### config.mk
export PLATFORM = ihp-sg13g2
export DESIGN_NAME = noc_host_scheduler_flat
export DESIGN_NICKNAME = d
export VERILOG_FILES = /design/src/rtl/noc_host_pkg.sv /design/src/rtl/noc_host_scheduler_if.sv /design/src/rtl/rr_arbiter.sv /design/src/rtl/noc_host_scheduler.sv /design/src/flat_wrapper.sv
export SDC_FILE = /design/constraint.sdc
export NUM_CORES = 1
export LEC_CHECK = 0
export ABC_AREA = 0
export BUFFER_PORTS_ARGS = -buffer_cell sg13g2_buf_2
export CORE_MARGIN = 25
export CORE_UTILIZATION = 44
export CTS_CLUSTER_SIZE = 7
export DETAILED_ROUTE_END_ITERATION = 10
export PLACE_DENSITY_LB_ADDON = 0.12
export SETUP_SLACK_MARGIN = 0.5
export SYNTH_ARGS = -nofsm -noshare
export SYNTH_HDL_FRONTEND = slang
export SYNTH_HIERARCHICAL = 1
export SYNTH_SLANG_ARGS = --single-unit
### constraint.sdc
create_clock -name clk -period 2.4 [get_ports clk]
set_clock_uncertainty 0.1 [all_clocks]
set_input_delay 0.24 -clock clk [delete_from_list [all_inputs] [get_ports clk]]
set_output_delay 0.24 -clock clk [all_outputs]
set_load 0.03 [all_outputs]
### src/rtl/noc_host_pkg.sv
// Shared definitions for the NoC host-port scheduler.
// Holds data/control widths, control-word field positions, the scheduler
// state type, response error codes and a destination range check.
package noc_host_pkg;

  localparam int DATA_W = 64;
  localparam int CTRL_W = 16;

  // control word layout: [3:0] opcode, [7:4] dst_x, [11:8] dst_y, [15:12] reserved
  localparam int OPC_LSB  = 0;
  localparam int OPC_W    = 4;
  localparam int DSTX_LSB = 4;
  localparam int DSTX_W   = 4;
  localparam int DSTY_LSB = 8;
  localparam int DSTY_W   = 4;

  typedef enum logic [1:0] {
    ST_IDLE   = 2'd0,
    ST_INJECT = 2'd1,
    ST_WAIT   = 2'd2,
    ST_RESP   = 2'd3
  } state_e;

  localparam logic [1:0] ERR_OK      = 2'd0;
  localparam logic [1:0] ERR_DEST    = 2'd1;
  localparam logic [1:0] ERR_TIMEOUT = 2'd2;

  function automatic logic dst_in_grid(input logic [CTRL_W-1:0] ctrl,
                                       input int gx, input int gy);
    return (int'(ctrl[DSTX_LSB +: DSTX_W]) < gx) &&
           (int'(ctrl[DSTY_LSB +: DSTY_W]) < gy);
  endfunction

endpackage

### src/rtl/noc_host_scheduler_if.sv
// Requester-side bus of the NoC host scheduler.
// master: requester side (drives requests and response accepts)
// slave : scheduler side (drives acceptance pulses and responses)
// Signals: req_valid/req_ready, packed req_a/req_b/req_ctrl,
//          rsp_valid/rsp_ready, shared rsp_data/rsp_err.
interface noc_host_scheduler_if #(
  parameter int NUM_REQ = 4
);
  logic [NUM_REQ-1:0]                      req_valid;
  logic [NUM_REQ-1:0]                      req_ready;
  logic [NUM_REQ*noc_host_pkg::DATA_W-1:0] req_a;
  logic [NUM_REQ*noc_host_pkg::DATA_W-1:0] req_b;
  logic [NUM_REQ*noc_host_pkg::CTRL_W-1:0] req_ctrl;
  logic [NUM_REQ-1:0]                      rsp_valid;
  logic [NUM_REQ-1:0]                      rsp_ready;
  logic [noc_host_pkg::DATA_W-1:0]         rsp_data;
  logic [1:0]                              rsp_err;

  modport master (
    output req_valid, req_a, req_b, req_ctrl, rsp_ready,
    input  req_ready, rsp_valid, rsp_data, rsp_err
  );

  modport slave (
    input  req_valid, req_a, req_b, req_ctrl, rsp_ready,
    output req_ready, rsp_valid, rsp_data, rsp_err
  );
endinterface

### src/rtl/rr_arbiter.sv
// Round-robin pick: grants the first set req_i bit at or after ptr_i,
// wrapping. Nothing is granted while advance_i is low.
// Ports: req_i (requests), ptr_i (search start), advance_i (enable),
//        grant_o (one-hot), idx_o (index of the granted bit).
module rr_arbiter #(
  parameter  int N     = 4,
  localparam int IDX_W = (N > 1) ? $clog2(N) : 1
) (
  input  logic [N-1:0]     req_i,
  input  logic [IDX_W-1:0] ptr_i,
  input  logic             advance_i,
  output logic [N-1:0]     grant_o,
  output logic [IDX_W-1:0] idx_o
);

  logic [IDX_W:0] cand;
  logic           found;

  always_comb begin
    grant_o = '0;
    idx_o   = '0;
    found   = 1'b0;
    cand    = '0;
    for (int k = 0; k < N; k++) begin
      // one extra bit so ptr+k can exceed N-1 before the wrap
      cand = {1'b0, ptr_i} + (IDX_W+1)'(k);
      if (cand >= (IDX_W+1)'(N)) cand = cand - (IDX_W+1)'(N);
      if (advance_i && !found && req_i[cand[IDX_W-1:0]]) begin
        found                      = 1'b1;
        idx_o                      = cand[IDX_W-1:0];
        grant_o[cand[IDX_W-1:0]]   = 1'b1;
      end
    end
  end

endmodule

### src/rtl/noc_host_scheduler.sv
// Admission controller for the host port of tile (0,0). Admits one request
// at a time (round-robin), injects a single flit, waits for the result or a
// timeout, and returns it to the granted requester.
// Ports: clk, rst (sync, active-high); req_if (requester bus, slave side);
//        host_in_* to the tile, host_out_* from the tile;
//        busy, timeout_cnt, spurious_cnt status.
//
// state     | meaning
// ST_IDLE   | arbitrate; capture operands of the granted requester
// ST_INJECT | host_in_valid high for one cycle
// ST_WAIT   | wait for host_out_valid or timer terminal count
// ST_RESP   | present response until the granted requester accepts
module noc_host_scheduler
  import noc_host_pkg::*;
#(
  parameter int NUM_REQ        = 4,
  parameter int GRID_X         = 3,
  parameter int GRID_Y         = 3,
  parameter int TIMEOUT_CYCLES = 64
) (
  input  logic               clk,
  input  logic               rst,
  noc_host_scheduler_if.slave req_if,
  output logic [DATA_W-1:0]  host_in_a,
  output logic [DATA_W-1:0]  host_in_b,
  output logic [CTRL_W-1:0]  host_in_ctrl,
  output logic               host_in_valid,
  input  logic [DATA_W-1:0]  host_out_a,
  input  logic               host_out_valid,
  output logic               busy,
  output logic [15:0]        timeout_cnt,
  output logic [15:0]        spurious_cnt
);

  localparam int IDX_W = (NUM_REQ > 1) ? $clog2(NUM_REQ) : 1;
  localparam int TMR_W = $clog2(TIMEOUT_CYCLES);

  state_e             state_q, state_d;
  logic [IDX_W-1:0]   ptr_q, ptr_d;
  logic [IDX_W-1:0]   gidx_q, gidx_d;
  logic [DATA_W-1:0]  a_q, a_d, b_q, b_d, data_q, data_d;
  logic [CTRL_W-1:0]  ctrl_q, ctrl_d;
  logic [1:0]         err_q, err_d;
  logic [TMR_W-1:0]   tmr_q, tmr_d;
  logic [15:0]        tcnt_q, tcnt_d, scnt_q, scnt_d;

  logic [NUM_REQ-1:0] arb_grant;
  logic [IDX_W-1:0]   arb_idx;
  logic [DATA_W-1:0]  sel_a, sel_b;
  logic [CTRL_W-1:0]  sel_ctrl;

  rr_arbiter #(.N(NUM_REQ)) u_arb (
    .req_i     (req_if.req_valid),
    .ptr_i     (ptr_q),
    .advance_i (state_q == ST_IDLE && !rst),
    .grant_o   (arb_grant),
    .idx_o     (arb_idx)
  );

  always_comb begin
    sel_a    = '0;
    sel_b    = '0;
    sel_ctrl = '0;
    for (int i = 0; i < NUM_REQ; i++) begin
      if (arb_idx == IDX_W'(i)) begin
        sel_a    = req_if.req_a[i*DATA_W +: DATA_W];
        sel_b    = req_if.req_b[i*DATA_W +: DATA_W];
        sel_ctrl = req_if.req_ctrl[i*CTRL_W +: CTRL_W];
      end
    end
  end

  always_comb begin
    state_d = state_q;
    ptr_d   = ptr_q;
    gidx_d  = gidx_q;
    a_d     = a_q;
    b_d     = b_q;
    ctrl_d  = ctrl_q;
    data_d  = data_q;
    err_d   = err_q;
    tmr_d   = tmr_q;
    tcnt_d  = tcnt_q;
    scnt_d  = scnt_q;

    if (host_out_valid && state_q != ST_WAIT && scnt_q != 16'hFFFF)
      scnt_d = scnt_q + 16'd1;

    case (state_q)
      ST_IDLE: begin
        if (|arb_grant) begin
          gidx_d = arb_idx;
          a_d    = sel_a;
          b_d    = sel_b;
          ctrl_d = sel_ctrl;
          ptr_d  = (arb_idx == IDX_W'(NUM_REQ-1)) ? '0 : arb_idx + 1'b1;
          if (dst_in_grid(sel_ctrl, GRID_X, GRID_Y)) begin
            state_d = ST_INJECT;
          end else begin
            data_d  = '0;
            err_d   = ERR_DEST;
            state_d = ST_RESP;
          end
        end
      end
      ST_INJECT: begin
        // down-counter: WAIT lasts at most TIMEOUT_CYCLES cycles
        tmr_d   = TMR_W'(TIMEOUT_CYCLES - 1);
        state_d = ST_WAIT;
      end
      ST_WAIT: begin
        // a result on the terminal-count cycle takes priority over timeout
        if (host_out_valid) begin
          data_d  = host_out_a;
          err_d   = ERR_OK;
          state_d = ST_RESP;
        end else if (tmr_q == '0) begin
          data_d  = '0;
          err_d   = ERR_TIMEOUT;
          state_d = ST_RESP;
          if (tcnt_q != 16'hFFFF) tcnt_d = tcnt_q + 16'd1;
        end else begin
          tmr_d = tmr_q - 1'b1;
        end
      end
      ST_RESP: begin
        if (req_if.rsp_ready[gidx_q]) state_d = ST_IDLE;
      end
      default: state_d = ST_IDLE;
    endcase
  end

  always_ff @(posedge clk) begin
    if (rst) begin
      state_q <= ST_IDLE;
      ptr_q   <= '0;
      gidx_q  <= '0;
      a_q     <= '0;
      b_q     <= '0;
      ctrl_q  <= '0;
      data_q  <= '0;
      err_q   <= ERR_OK;
      tmr_q   <= '0;
      tcnt_q  <= '0;
      scnt_q  <= '0;
    end else begin
      state_q <= state_d;
      ptr_q   <= ptr_d;
      gidx_q  <= gidx_d;
      a_q     <= a_d;
      b_q     <= b_d;
      ctrl_q  <= ctrl_d;
      data_q  <= data_d;
      err_q   <= err_d;
      tmr_q   <= tmr_d;
      tcnt_q  <= tcnt_d;
      scnt_q  <= scnt_d;
    end
  end

  logic flit_live;
  assign flit_live = (state_q == ST_INJECT) || (state_q == ST_WAIT);

  assign req_if.req_ready = arb_grant;
  assign req_if.rsp_valid = (state_q == ST_RESP) ? (NUM_REQ'(1) << gidx_q) : '0;
  assign req_if.rsp_data  = (state_q == ST_RESP) ? data_q : '0;
  assign req_if.rsp_err   = (state_q == ST_RESP) ? err_q : ERR_OK;

  assign host_in_a     = flit_live ? a_q : '0;
  assign host_in_b     = flit_live ? b_q : '0;
  assign host_in_ctrl  = flit_live ? ctrl_q : '0;
  assign host_in_valid = (state_q == ST_INJECT);

  assign busy         = (state_q != ST_IDLE);
  assign timeout_cnt  = tcnt_q;
  assign spurious_cnt = scnt_q;

endmodule

### src/flat_wrapper.sv
// flat-port wrapper written by rule: the top's interface ports become plain ports
module noc_host_scheduler_flat import noc_host_pkg::*;
#(
  parameter int NUM_REQ        = 4,
  parameter int GRID_X         = 3,
  parameter int GRID_Y         = 3,
  parameter int TIMEOUT_CYCLES = 64
)
  (clk, rst, host_in_a, host_in_b, host_in_ctrl, host_in_valid, host_out_a, host_out_valid, busy, timeout_cnt, spurious_cnt, req_if_req_valid, req_if_req_a, req_if_req_b, req_if_req_ctrl, req_if_rsp_ready, req_if_req_ready, req_if_rsp_valid, req_if_rsp_data, req_if_rsp_err);
  noc_host_scheduler_if #(.NUM_REQ(NUM_REQ)) req_if_i ();
  input  logic clk;
  input  logic rst;
  output logic [DATA_W-1:0] host_in_a;
  output logic [DATA_W-1:0] host_in_b;
  output logic [CTRL_W-1:0] host_in_ctrl;
  output logic host_in_valid;
  input  logic [DATA_W-1:0] host_out_a;
  input  logic host_out_valid;
  output logic busy;
  output logic [15:0] timeout_cnt;
  output logic [15:0] spurious_cnt;
  input wire logic [$bits(req_if_i.req_valid)-1:0] req_if_req_valid;
  input wire logic [$bits(req_if_i.req_a)-1:0] req_if_req_a;
  input wire logic [$bits(req_if_i.req_b)-1:0] req_if_req_b;
  input wire logic [$bits(req_if_i.req_ctrl)-1:0] req_if_req_ctrl;
  input wire logic [$bits(req_if_i.rsp_ready)-1:0] req_if_rsp_ready;
  output wire logic [$bits(req_if_i.req_ready)-1:0] req_if_req_ready;
  output wire logic [$bits(req_if_i.rsp_valid)-1:0] req_if_rsp_valid;
  output wire logic [$bits(req_if_i.rsp_data)-1:0] req_if_rsp_data;
  output wire logic [$bits(req_if_i.rsp_err)-1:0] req_if_rsp_err;
  assign req_if_i.req_valid = req_if_req_valid;
  assign req_if_i.req_a = req_if_req_a;
  assign req_if_i.req_b = req_if_req_b;
  assign req_if_i.req_ctrl = req_if_req_ctrl;
  assign req_if_i.rsp_ready = req_if_rsp_ready;
  assign req_if_req_ready = req_if_i.req_ready;
  assign req_if_rsp_valid = req_if_i.rsp_valid;
  assign req_if_rsp_data = req_if_i.rsp_data;
  assign req_if_rsp_err = req_if_i.rsp_err;
  noc_host_scheduler #(.NUM_REQ(NUM_REQ), .GRID_X(GRID_X), .GRID_Y(GRID_Y), .TIMEOUT_CYCLES(TIMEOUT_CYCLES)) u_core (.clk(clk), .rst(rst), .req_if(req_if_i), .host_in_a(host_in_a), .host_in_b(host_in_b), .host_in_ctrl(host_in_ctrl), .host_in_valid(host_in_valid), .host_out_a(host_out_a), .host_out_valid(host_out_valid), .busy(busy), .timeout_cnt(timeout_cnt), .spurious_cnt(spurious_cnt));
endmodule
==> results.txt, run 1 <==
----------------------------------------------------
[Outcome]
  Outcome ... finished, final reports clean

[Floorplanning]
  Die height ... 307 µm
  Core region area ... 0.0649 mm²
  Row cnt ... 67
  Overall die area ... 0.0944 mm²
  IO Count ... 903
  Die extent in x ... 307 µm
  Initial core utilization ... 44.8%
  Tap Count ... 0

[Pwr]
  Power density over the cells ... about 460 mW/mm²
  VDD IR-drop max ... 34.3 mV
  Static leakage power ... 1730 nW
  Power consumption ... 19.6 mW

[Clock tree]
  Number of buffers added by the clock tree synthesis step ... 46
  TritonCTS clock tree ... built
  Hold Buf Count CTS ... 0
  CTS H-tree lvls ... 3
  Sink Count ... 254
  Skew-Pair Late Insertion Delay ... 310 ps
  Buffer levels on the longest clock path ... 3
  Root Buffer Master ... sg13g2_buf_8
  Post-CTS clock slew at the launch and capture registers of the worst setup and hold paths ... 20 ps

[Setup path]
  Arrival time at the worst endpoint ... 2410 ps
  Data required time at the worst endpoint ... between 2000 and 2500 ps
  Class of the most critical setup path ... reg2reg
  Critical path endpoint category ... flop
  Series of cell instances along the critical path ... nor2_2 > buf_1 > buf_1 > buf_1 > buf_2 > buf_2 > buf_2 > buf_2 > buf_2 > buf_1 > buf_1 > buf_1 > buf_2 > buf_8 > nand3b_1 > a221oi_1 > buf_2 > a221oi_1 > nor2_2 > buf_8 > buf_16 > a21o_1
  Highest-delay cell along the critical path ... sg13g2_dfrbpq_2
  Number of buffers and inverters on the critical path ... 16
  Maximum cell stage delay along the critical path ... roughly 190 ps
  Largest fanout on the critical path ... 8
  CP most frequent cell ... sg13g2_buf_2
  Largest delay share family, worst path ... buffers and inverters
  Critical Path Start Type ... flop

[Drt]
  Number of routed nets with antenna violations ... 0
  Detailed router's first-iteration violation count ... 1005
  Number of vias per cell ... approximately 5.7
  Routed wire length ... 112 mm
  Count of TritonRoute iterations in the first routing pass ... 5
  Number of vias in the routed layout ... about 16000
  Number of DRC violations after detailed routing ... 0
  Average wire per cell in the routed design ... 38.8 µm

[Synth]
  Count of yosys warnings during synthesis ... 5
  Average cell area after synthesis ... 18.3 µm²
  Flops & latches, synth ... 254
  Post-synth design cell area ... roughly 0.029 mm²
  Share of synthesized area occupied by flip-flops and latches ... 42.8%
  Synth Instances ... between 1500 and 2000
  Yosys top cell area share ... 42.8%
  Top flip-flop cell by instance count after synthesis ... sg13g2_dfrbpq_1
  Number of distinct library cell variants in the gate-level netlist after synthesis ... 41
  Biggest area consumer among synthesized cells ... sg13g2_dfrbpq_1
  Area contributors post-synth ... sg13g2_dfrbpq_1, sg13g2_mux4_1, sg13g2_and2_1

[Placed design]
  Detailed-placement wirelength estimate ... between 90 and 100 mm
  Count of input and output buffers ... 902
  Worst setup slack before clock tree synthesis ... -150 ps
  Final GP Congestion ... around 0.75

[Layout]
  Count of antenna diodes in the layout ... 0
  Fraction of layout instances using a drive strength above 1 ... 39.4%
  Highest-count cells in the layout ignoring fill and taps ... sg13g2_buf_2, sg13g2_nand2_1, sg13g2_and2_1
  NumNets Final ... 3531
  Growth of design area from synthesis to finish ... 46.2%
  Commonest non-fill, non-tap cell in the layout ... sg13g2_buf_2

[STA]
  RSZ-0062 raised after global routing ... true
  Maximum operating frequency ... 0.429 GHz
  Number of pins with negative max-slew slack in the final report ... 0
  Setup tns final ... 0 ps
  Fin crit period ... 2330 ps
  Max-fanout violation count ... 0
  Tcrit/Tclk final ... a little over nine tenths
  Setup violation total in the final timing report ... 0
  Count of final hold-check violations ... 0
  Worst max-slew margin expressed relative to the limit ... 80.1%
  Measured slew at the worst slew-check pin ... 500 ps
  PnR worst setup slack ... 68.7 ps

[Global route]
  Antenna violations before repair ... 0
  Number of global-route vias before repair ... 17400
  Congestion Overflow GR ... 0
  Wire length of the first global-routing pass ... approximately 150 mm
  GRT Resource Usage Total ... 14.9%
  Pin count of the biggest net entering global routing ... 9

[Run]
  Max Cap Viol ... 0

[Min path]
  Min-delay worst type ... in2reg

----------------------------------------------------
[cell type report]
cell class | count | area (µm²)
clock buffers | 54 | 2100
tie cells | 254 | 1840
flip-flops and latches | 254 | 12400
inverters | 14 | 88.9
fillers | 3226 | 22400
multi-input cells | 1157 | 14700
repair buffers | 1153 | 11300
[worst min-delay path, cell delays in order]
cell	delay [ps]
sg13g2_buf_2	60
sg13g2_and2_1	60
sg13g2_a21o_1	70
[synth_stat cells, types with 3 or more instances]
cell type and n:
sg13g2_a221oi_1 3, sg13g2_nor4_1 4, sg13g2_inv_1 13, sg13g2_and2_1 278, sg13g2_buf_4 4, sg13g2_dfrbpq_1 254
sg13g2_mux4_1 143, sg13g2_xor2_1 17, sg13g2_nor3_1 14, sg13g2_nand2_1 313, sg13g2_nand4_1 13, sg13g2_xnor2_1 10
sg13g2_buf_16 14, sg13g2_a21oi_1 167, sg13g2_o21ai_1 16, sg13g2_nand3b_1 4, sg13g2_nor2_1 48, sg13g2_nor2_2 3
sg13g2_and4_1 3, sg13g2_buf_1 96, sg13g2_a21o_1 66, sg13g2_nor4_2 5, sg13g2_a22oi_1 3, sg13g2_and3_1 6
sg13g2_nor3_2 3, sg13g2_buf_8 7, sg13g2_nand2b_1 10, sg13g2_mux2_1 3, sg13g2_nand3_1 12, sg13g2_buf_2 37
sg13g2_nor2b_1 5, sg13g2_dlygate4sd2_1 3
[report_power, final]
| group | total, mW | switching, mW | internal, mW |
|---|---|---|---|
| Clock | 4.12 | 1.36 | 2.76 |
| Combinational | 7.97 | 3.95 | 4.02 |
| Sequential | 7.47 | 0.358 | 7.11 |
| Total | 19.6 | 5.66 | 13.9 |
[through the flow]
stage                     area (µm²)  util (%)  hold slack, ps  cells
after floorplan                31200         -             172   1840
after global placement         39000      60.1             185   2798
after detailed placement       39000      60.1             187   2798
after CTS                      42100      64.9            25.7   2883
after global routing           42500      65.5            22.9   2886
final                          42500      65.5            62.5   2886
[repair_timing]
item / CTS / global route
setup buffers: 31 / 3
pin swaps: 9 / 6
resized for setup: 182 / 52
setup endpoints to repair: 327 / 331
hold endpoints to repair: 0 / 0
[cells by family (layout without fill, tap and decap cells)]
group	after synthesis	count (layout)	synth area share [%]
compound gates	256	256	8.90
xor+xnor	27	27	1.35
buf+inv	175	1221	6.93
flops	254	254	42.8
mux	147	147	19.0
other cells	1	254	0.0249
simple gates	727	727	21.1
[registers in the layout, indices dropped and copies added (netlist names)]
signal	cells
u_core/a_q	64
u_core/b_q	64
u_core/ctrl_q	16
u_core/data_q	64
u_core/err_q	2
u_core/gidx_q	2
u_core/ptr_q	2
u_core/spurious_cnt	16
u_core/state_q	2
u_core/timeout_cnt	16
u_core/tmr_q	6
[final timing paths]
kind	startpoint	to	slack (ps)	depth (start not counted)
min	host_out_a[62]	u_core/data_q[62]	60	3
max reg2reg	u_core/state_q[1]	u_core/data_q[24]	70	22
min reg2reg	u_core/a_q[49]	u_core/a_q[49]	190	2
max	u_core/state_q[1]	u_core/data_q[24]	70	22
[routing by layer]
layer | wire length [µm] | global-route usage [%] | part of all wire [%]
Metal2 | 55000 | 34.2 | 49
Metal3 | 51900 | 25.1 | 46
Metal4 | 4250 | 0.904 | 3.8
Metal5 | 681 | 0.219 | 0.61
Note: power is estimated with default switching activity, not from simulation.
==> run 2: changes to the inputs <==
PLACE_DENSITY = 0.79   (was default)
PLACE_DENSITY_LB_ADDON = default   (was 0.12)
SKIP_LAST_GASP = 1   (was default)
==> results.txt, run 2 (synthesis gave the netlist of run 1 again) <==
----------------------------------------------------
[Placed design]
  Worst setup slack before clock tree synthesis ... -184 ps (-34.3 ps)
  Count of input and output buffers ... 902 (unchanged)
  Final GP Congestion ... 0.785 (+4.3%)
  Detailed-placement wirelength estimate ... 99.5 mm (+1.6%)
  Total placed cells including tap cells ... 2807 (+0.32%)

[Setup path]
  Class of the most critical setup path ... reg2reg
  Arrival time at the worst endpoint ... 2480 ps (+70 ps)
  Critical path endpoint category ... flop
  Critical Path Start Type ... flop
  Data required time at the worst endpoint ... 2480 ps (about the same)
  Largest fanout on the critical path ... 8 (unchanged)

[STA]
  Number of pins with negative max-slew slack in the final report ... 0 (unchanged)
  PnR worst setup slack ... -1.42 ps (-70.1 ps)
  Measured slew at the worst slew-check pin ... 340 ps (-161 ps)
  Maximum operating frequency ... 0.416 GHz (-2.9%)
  Max-fanout violation count ... 0 (unchanged)
  Fin crit period ... 2400 ps (+70.1 ps)
  Setup violation total in the final timing report ... 1 (+1)
  Tcrit/Tclk final ... 100% (+2.9 points)
  Count of final hold-check violations ... 0 (unchanged)
  RSZ-0062 raised after global routing ... true
  Worst max-slew margin expressed relative to the limit ... 86.5% (+6.4 points)

[Floorplanning]
  Core region area ... 0.0649 mm² (unchanged)
  Overall die area ... 0.0944 mm² (unchanged)
  Die height ... 307 µm (unchanged)
  Die extent in x ... 307 µm (unchanged)
  Initial core utilization ... 44.8% (unchanged)
  IO Count ... 903 (unchanged)
  Tap Count ... 0 (unchanged)
  Row cnt ... 67 (unchanged)

[Drt]
  Metal2 layer wirelength in the final routing ... 56.9 mm (+3.5%)
  Routed wire length ... 117 mm (+4.6%)
  Metal3 wire length ... 52.7 mm (+1.4%)
  Routed wl Metal4 ... 6.67 mm (+57%)
  Number of vias in the routed layout ... 17500 (+6.0%)
  Average wire per cell in the routed design ... 39.9 µm (+2.9%)
  Number of vias per cell ... 5.95 (+4.3%)
  Number of routed nets with antenna violations ... 0 (unchanged)
  Topmost layer with routed signal wires ... Metal5
  Number of DRC violations after detailed routing ... 0 (unchanged)
  Detailed router's first-iteration violation count ... 1438 (+43%)
  Count of TritonRoute iterations in the first routing pass ... 5 (unchanged)

[Run]
  Max Cap Viol ... 0 (unchanged)

[Min path]
  Min-delay worst type ... in2reg

[Layout]
  Commonest non-fill, non-tap cell in the layout ... sg13g2_buf_2
  Filler cell count in the final layout ... 2812 (-13%)
  Largest regs ... u_core/a_q (64), u_core/b_q (64), u_core/data_q (64)
  Growth of design area from synthesis to finish ... 52.7%
  Count of antenna diodes in the layout ... 0 (unchanged)
  Number of standard cells in the final layout excluding fillers ... 2934 (+1.7%)
  Area taken by flip-flops and latches ... 0.0124 mm² (unchanged)
  Highest-count cells in the layout ignoring fill and taps ... sg13g2_buf_2, sg13g2_and2_1, sg13g2_tiehi
  Fraction of layout instances using a drive strength above 1 ... 42.6% (+3.3 points)
  NumNets Final ... 3577 (+1.3%)
  Combined area of the multi-input logic cells ... 0.0152 mm² (+3.0%)

[Global route]
  Pin count of the biggest net entering global routing ... 9 (unchanged)
  Wire length of the first global-routing pass ... 156 mm (+2.6%)
  GRT Resource Usage Total ... 15.2% (+0.32 points)
  Congestion Overflow GR ... 0 (unchanged)
  Antenna violations before repair ... 0 (unchanged)
  Number of global-route vias before repair ... 17800 (+2.7%)

[Pwr]
  Clock share of power ... 19.6% (-1.5 points)
  Fraction of power consumed by sequential logic ... 35.6% (-2.6 points)
  VDD IR-drop max ... 15.4 mV (-55%)
  Cell-internal power ... 14.9 mW (+7.6%)
  Logic gate share of total power ... 44.7% (+4.0 points)
  Switching part of the total ... 29.2% (+0.21 points)
  Static leakage power ... 1700 nW (-1.4%)
  Power density over the cells ... 475 mW/mm² (+3.3%)
  Net Sw Power ... 6.16 mW (+8.7%)

[Clock tree]
  TritonCTS clock tree ... built
  Skew-Pair Late Insertion Delay ... 300 ps (about the same)
  Buffer levels on the longest clock path ... 3 (unchanged)
  Post-CTS clock slew at the launch and capture registers of the worst setup and hold paths ... 30 ps (about the same)
  Root Buffer Master ... sg13g2_buf_8
  CTS H-tree lvls ... 3 (unchanged)
  Sink Count ... 254 (unchanged)
  Number of buffers added by the clock tree synthesis step ... 46 (unchanged)

[Outcome]
  Violated checks ... negative setup slack
  Outcome ... complete, but fails checks

----------------------------------------------------
run 2: cell types whose count changed in the layout (fill, tap and decap cells not counted), moves of 3 or more:
| cell | delta |
|---|---|
| sg13g2_nand2_1 | -50 |
| sg13g2_nand2_2 | +50 |
| sg13g2_a21oi_1 | -47 |
| sg13g2_a21oi_2 | +47 |
| sg13g2_buf_1 | +33 |
| sg13g2_buf_16 | +30 |
| sg13g2_buf_4 | -11 |
| sg13g2_buf_2 | -7 |
| sg13g2_buf_8 | +3 |
run 2: area by class of cell:
type,instances,share of cell area (%)
multi-input combinational,1157,34.2
timing repair buffer,1199,28.7
sequential,254,28.0
clock buffer,56,4.76
tie,254,4.15
inverter,14,0.192
run 2: worst paths after layout:
check | slack (ps) | cells after the start | startpoint | endpoint
max | -1 | 18 | u_core/state_q[0] | u_core/data_q[5]
min | 60 | 3 | host_out_a[28] | u_core/data_q[28]
max reg2reg | -1 | 18 | u_core/state_q[0] | u_core/data_q[5]
min reg2reg | 190 | 2 | u_core/b_q[36] | u_core/b_q[36]
run 2: per-stage QoR:
step	TNS [ps]	instance area [µm²]	total power, mW	utilization [%]	hold WS (ps)
after global placement	0	39000	14.0	60.0	185
after floorplan	0	31200	12.4	-	172
after detailed placement	-2960	39000	14.2	60.0	189
after CTS	0	42700	19.3	65.8	22.2
final	-1.42	44400	21.1	68.4	59.6
after global routing	-6060	44400	21.8	68.4	14.6
run 2: routing by layer:
| metal | GRT usage [%] | up-vias |
|---|---|---|
| Metal5 | 0.299 | - |
| Metal4 | 1.56 | 28 |
| Metal3 | 24.8 | 737 |
| Metal2 | 35.2 | 8412 |
| Metal1 | - | 8280 |
run 2: what timing repair did:
action | CTS | global route
setup buffers | 53 | 18
setup endpoints to repair | 345 | 351
resized for setup | 217 | 222
pin swaps | 9 | 60
hold buffers | 0 | 0
run 2: critical path, cell delays in order, from the launching register on:
cell	delay (ps)
sg13g2_dfrbpq_2	180
sg13g2_nor2_2	70
sg13g2_buf_1	100
sg13g2_inv_4	30
sg13g2_nor2_2	70
sg13g2_inv_2	60
sg13g2_or4_1	220
sg13g2_nand3_1	120
sg13g2_buf_8	120
sg13g2_buf_16	80
sg13g2_buf_1	70
sg13g2_mux4_1	120
sg13g2_a22oi_1	160
sg13g2_a221oi_1	300
sg13g2_nor2_2	120
sg13g2_buf_8	110
sg13g2_buf_16	80
sg13g2_buf_16	70
sg13g2_a21o_1	110
run 2: power by group through the flow:
stage                     registers, mW  logic (mW)  clock network [mW]
after detailed placement           7.53        6.69                   0
after global routing               7.59        9.93                4.32
final                              7.52        9.44                4.15
after global placement             7.49        6.55                   0
after floorplan                    7.37        4.99                   0
after CTS                          7.48        7.70                4.16
==> run 3: changes to the inputs <==
--- a/constraint.sdc
+++ b/constraint.sdc
@@ -4,2 +4,2 @@
 set_output_delay 0.24 -clock clk [all_outputs]
-set_load 0.03 [all_outputs]
+set_load 0.005 [all_outputs]
==> results.txt, run 3 (synthesis gave the netlist of run 1 again) <==
----------------------------------------------------
[STA]
  Tcrit/Tclk final ... 95.9% (-4.2 points)
  Number of pins with negative max-slew slack in the final report ... 0 (unchanged)
  Count of final hold-check violations ... 0 (unchanged)
  Fin crit period ... 2300 ps (-101 ps)
  Max-fanout violation count ... 0 (unchanged)
  Worst hold slack ... 60.6 ps (+1.01 ps)
  Worst max-slew margin expressed relative to the limit ... 83.2% (-3.3 points)
  Measured slew at the worst slew-check pin ... 421 ps (+81.6 ps)
  Maximum operating frequency ... 0.435 GHz (+4.4%)
  RSZ-0062 raised after global routing ... true
  PnR worst setup slack ... 99.3 ps (+101 ps)
  Setup violation total in the final timing report ... 0 (-1)

[Setup path]
  Highest-delay cell along the critical path ... sg13g2_mux4_1
  Critical Path Start Type ... flop
  Arrival time at the worst endpoint ... 2380 ps (-100 ps)
  Series of cell instances along the critical path ... nor2_2 > inv_4 > nor2_2 > inv_2 > nor4_2 > nand2b_1 > buf_1 > nand3_1 > buf_8 > mux4_1 > or2_2 > a221oi_1 > a221oi_1 > nor2_2 > buf_8 > buf_8 > a21o_1
  Number of buffers and inverters on the critical path ... 6 (-3)
  Depth of the worst register-to-register path ... 17 (-1)
  Class of the most critical setup path ... reg2reg
  Critical path endpoint category ... flop
  Setup slack on the worst flop-to-flop path ... 100 ps (+100 ps)
  R2R Path End ... u_core/data_q[25]
  Worst reg2reg path startpoint ... u_core/state_q[1]
  Data required time at the worst endpoint ... 2480 ps (about the same)
  Maximum cell stage delay along the critical path ... 240 ps (-60 ps)
  Largest delay share family, worst path ... simple AND/OR/NAND/NOR gates
  Largest fanout on the critical path ... 8 (unchanged)

[Placed design]
  Total placed cells including tap cells ... 2802 (-0.18%)
  Final GP Congestion ... 0.784 (-0.15%)
  Count of input and output buffers ... 902 (unchanged)
  Worst setup slack before clock tree synthesis ... 7.35 ps (+191 ps)
  Detailed-placement wirelength estimate ... 100 mm (+0.93%)

[Global route]
  Antenna violations before repair ... 0 (unchanged)
  Pin count of the biggest net entering global routing ... 9 (unchanged)
  Wire length of the first global-routing pass ... 164 mm (+5.3%)
  Number of global-route vias before repair ... 18300 (+2.5%)
  Congestion Overflow GR ... 0 (unchanged)
  GRT Resource Usage Total ... 16.0% (+0.84 points)

[Clock tree]
  Number of buffers added by the clock tree synthesis step ... 46 (unchanged)
  Sink Count ... 254 (unchanged)
  Root Buffer Master ... sg13g2_buf_8
  Post-CTS clock slew at the launch and capture registers of the worst setup and hold paths ... 30 ps (about the same)
  TritonCTS clock tree ... built
  Buffer levels on the longest clock path ... 3 (unchanged)
  CTS H-tree lvls ... 3 (unchanged)
  Skew-Pair Late Insertion Delay ... 310 ps (about the same)

[Pwr]
  Switching part of the total ... 28.7% (-0.44 points)
  VDD IR-drop max ... 12.6 mV (-18%)
  Power consumption ... 24.2 mW (+15%)
  Logic gate share of total power ... 51.4% (+6.7 points)
  Clock share of power ... 17.2% (-2.4 points)
  Fraction of power consumed by sequential logic ... 31.4% (-4.2 points)
  Net Sw Power ... 6.95 mW (+13%)
  Power density over the cells ... 512 mW/mm² (+7.7%)
  Cell-internal power ... 17.2 mW (+15%)
  Static leakage power ... 1630 nW (-4.1%)

[Min path]
  Min-Delay Path Depth ... 3 (unchanged)
  Min-delay worst type ... in2reg
  Hold EP ... u_core/data_q[32]
  Hold path startpoint ... host_out_a[32]

[Layout]
  Fraction of layout instances using a drive strength above 1 ... 52.4% (+9.8 points)
  Growth of design area from synthesis to finish ... 62.4%
  Highest-count cells in the layout ignoring fill and taps ... sg13g2_buf_2, sg13g2_and2_1, sg13g2_tiehi
  End-of-flow core utilization ... 72.8% (+4.3 points)
  Number of standard cells in the final layout excluding fillers ... 2956 (+0.75%)
  Commonest non-fill, non-tap cell in the layout ... sg13g2_buf_2
  Count of antenna diodes in the layout ... 0 (unchanged)
  NumNets Final ... 3605 (+0.78%)
  Largest regs ... u_core/a_q (64), u_core/b_q (64), u_core/data_q (64)

[Outcome]
  Outcome ... finished, final reports clean

[Drt]
  Number of vias per cell ... 6.36 (+6.9%)
  Number of DRC violations after detailed routing ... 0 (unchanged)
  Number of vias in the routed layout ... 18800 (+7.7%)
  Routed wire length ... 130 mm (+11%)
  Detailed router's first-iteration violation count ... 1755 (+22%)
  Number of routed nets with antenna violations ... 0 (unchanged)
  Count of TritonRoute iterations in the first routing pass ... 5 (unchanged)
  Average wire per cell in the routed design ... 44.0 µm (+10%)

[Floorplanning]
  Row cnt ... 67 (unchanged)
  Die extent in x ... 307 µm (unchanged)
  Core region area ... 0.0649 mm² (unchanged)
  Overall die area ... 0.0944 mm² (unchanged)
  Tap Count ... 0 (unchanged)
  IO Count ... 903 (unchanged)
  Initial core utilization ... 44.8% (unchanged)
  Die height ... 307 µm (unchanged)

[Run]
  Max Cap Viol ... 0 (unchanged)

----------------------------------------------------
-- run 3: cell count changes in the layout (fill, tap and decap cells not counted), sizes merged --
| cell | change |
|---|---|
| buf | +22 |
-- run 3: how the worst max path moves through the flow --
stage / startpoint / to / slack (ps) / depth (start not counted)
final: u_core/state_q[1] / u_core/data_q[25] / 100 / 17
after global routing: u_core/state_q[0] / u_core/data_q[49] / -30 / 17
after CTS: u_core/state_q[0] / u_core/err_q[1] / 210 / 18
after detailed placement: u_core/ptr_q[1] / u_core/data_q[25] / 7 / 15
after global placement: req_if_req_valid[0] / u_core/data_q[62] / 80 / 15
after floorplan: rst / u_core/data_q[10] / 220 / 17
-- run 3: layout make-up --
class	count	area [µm²]
sequential	254	12500
multi-input combinational	1157	16300
timing repair buffer	1227	14500
tie	254	1840
fill	2458	17700
clock buffer	50	2070
inverter	14	85.3
-- run 3: worst register-to-register path, stage delays in order (launching register included) --
cell and delay, ps:
sg13g2_dfrbpq_2 190, sg13g2_nor2_2 100, sg13g2_inv_4 40, sg13g2_nor2_2 80, sg13g2_inv_2 50, sg13g2_nor4_2 120
sg13g2_nand2b_1 100, sg13g2_buf_1 80, sg13g2_nand3_1 60, sg13g2_buf_8 110, sg13g2_mux4_1 240, sg13g2_or2_2 140
sg13g2_a221oi_1 130, sg13g2_a221oi_1 170, sg13g2_nor2_2 130, sg13g2_buf_8 140, sg13g2_buf_8 90, sg13g2_a21o_1 110
-- run 3: repair_timing --
item,4_1_cts,5_1_grt
hold buffers,0,0
pin swaps,121,99
endpoints found under the hold margin,0,0
setup buffers,85,19
endpoints found under the setup margin,355,378
gates resized for setup,566,202
-- run 3: power by group through the flow --
stage | sequential, mW | clock, mW | combinational [mW]
after floorplan | 7.36 | 0 | 4.55
after global placement | 7.49 | 0 | 6.18
after detailed placement | 7.53 | 0 | 6.31
after CTS | 7.53 | 4.12 | 10.7
after global routing | 7.66 | 4.32 | 12.9
final | 7.60 | 4.16 | 12.4
-- run 3: per-layer routing --
layer	routed length [µm]	track usage, %	up-vias
Metal1	-	-	8323
Metal2	61000	37.1	9160
Metal3	56800	26.3	1270
Metal4	11400	1.76	49
Metal5	973	0.179	-
-- run 3: metrics by stage --
stage	TNS (ps)	area (µm²)
2_1_floorplan	0	31200
4_1_cts	0	45800
6_report	0	47300
3_3_place_gp	0	39000
3_5_place_dp	0	39000
5_1_grt	-633	47300
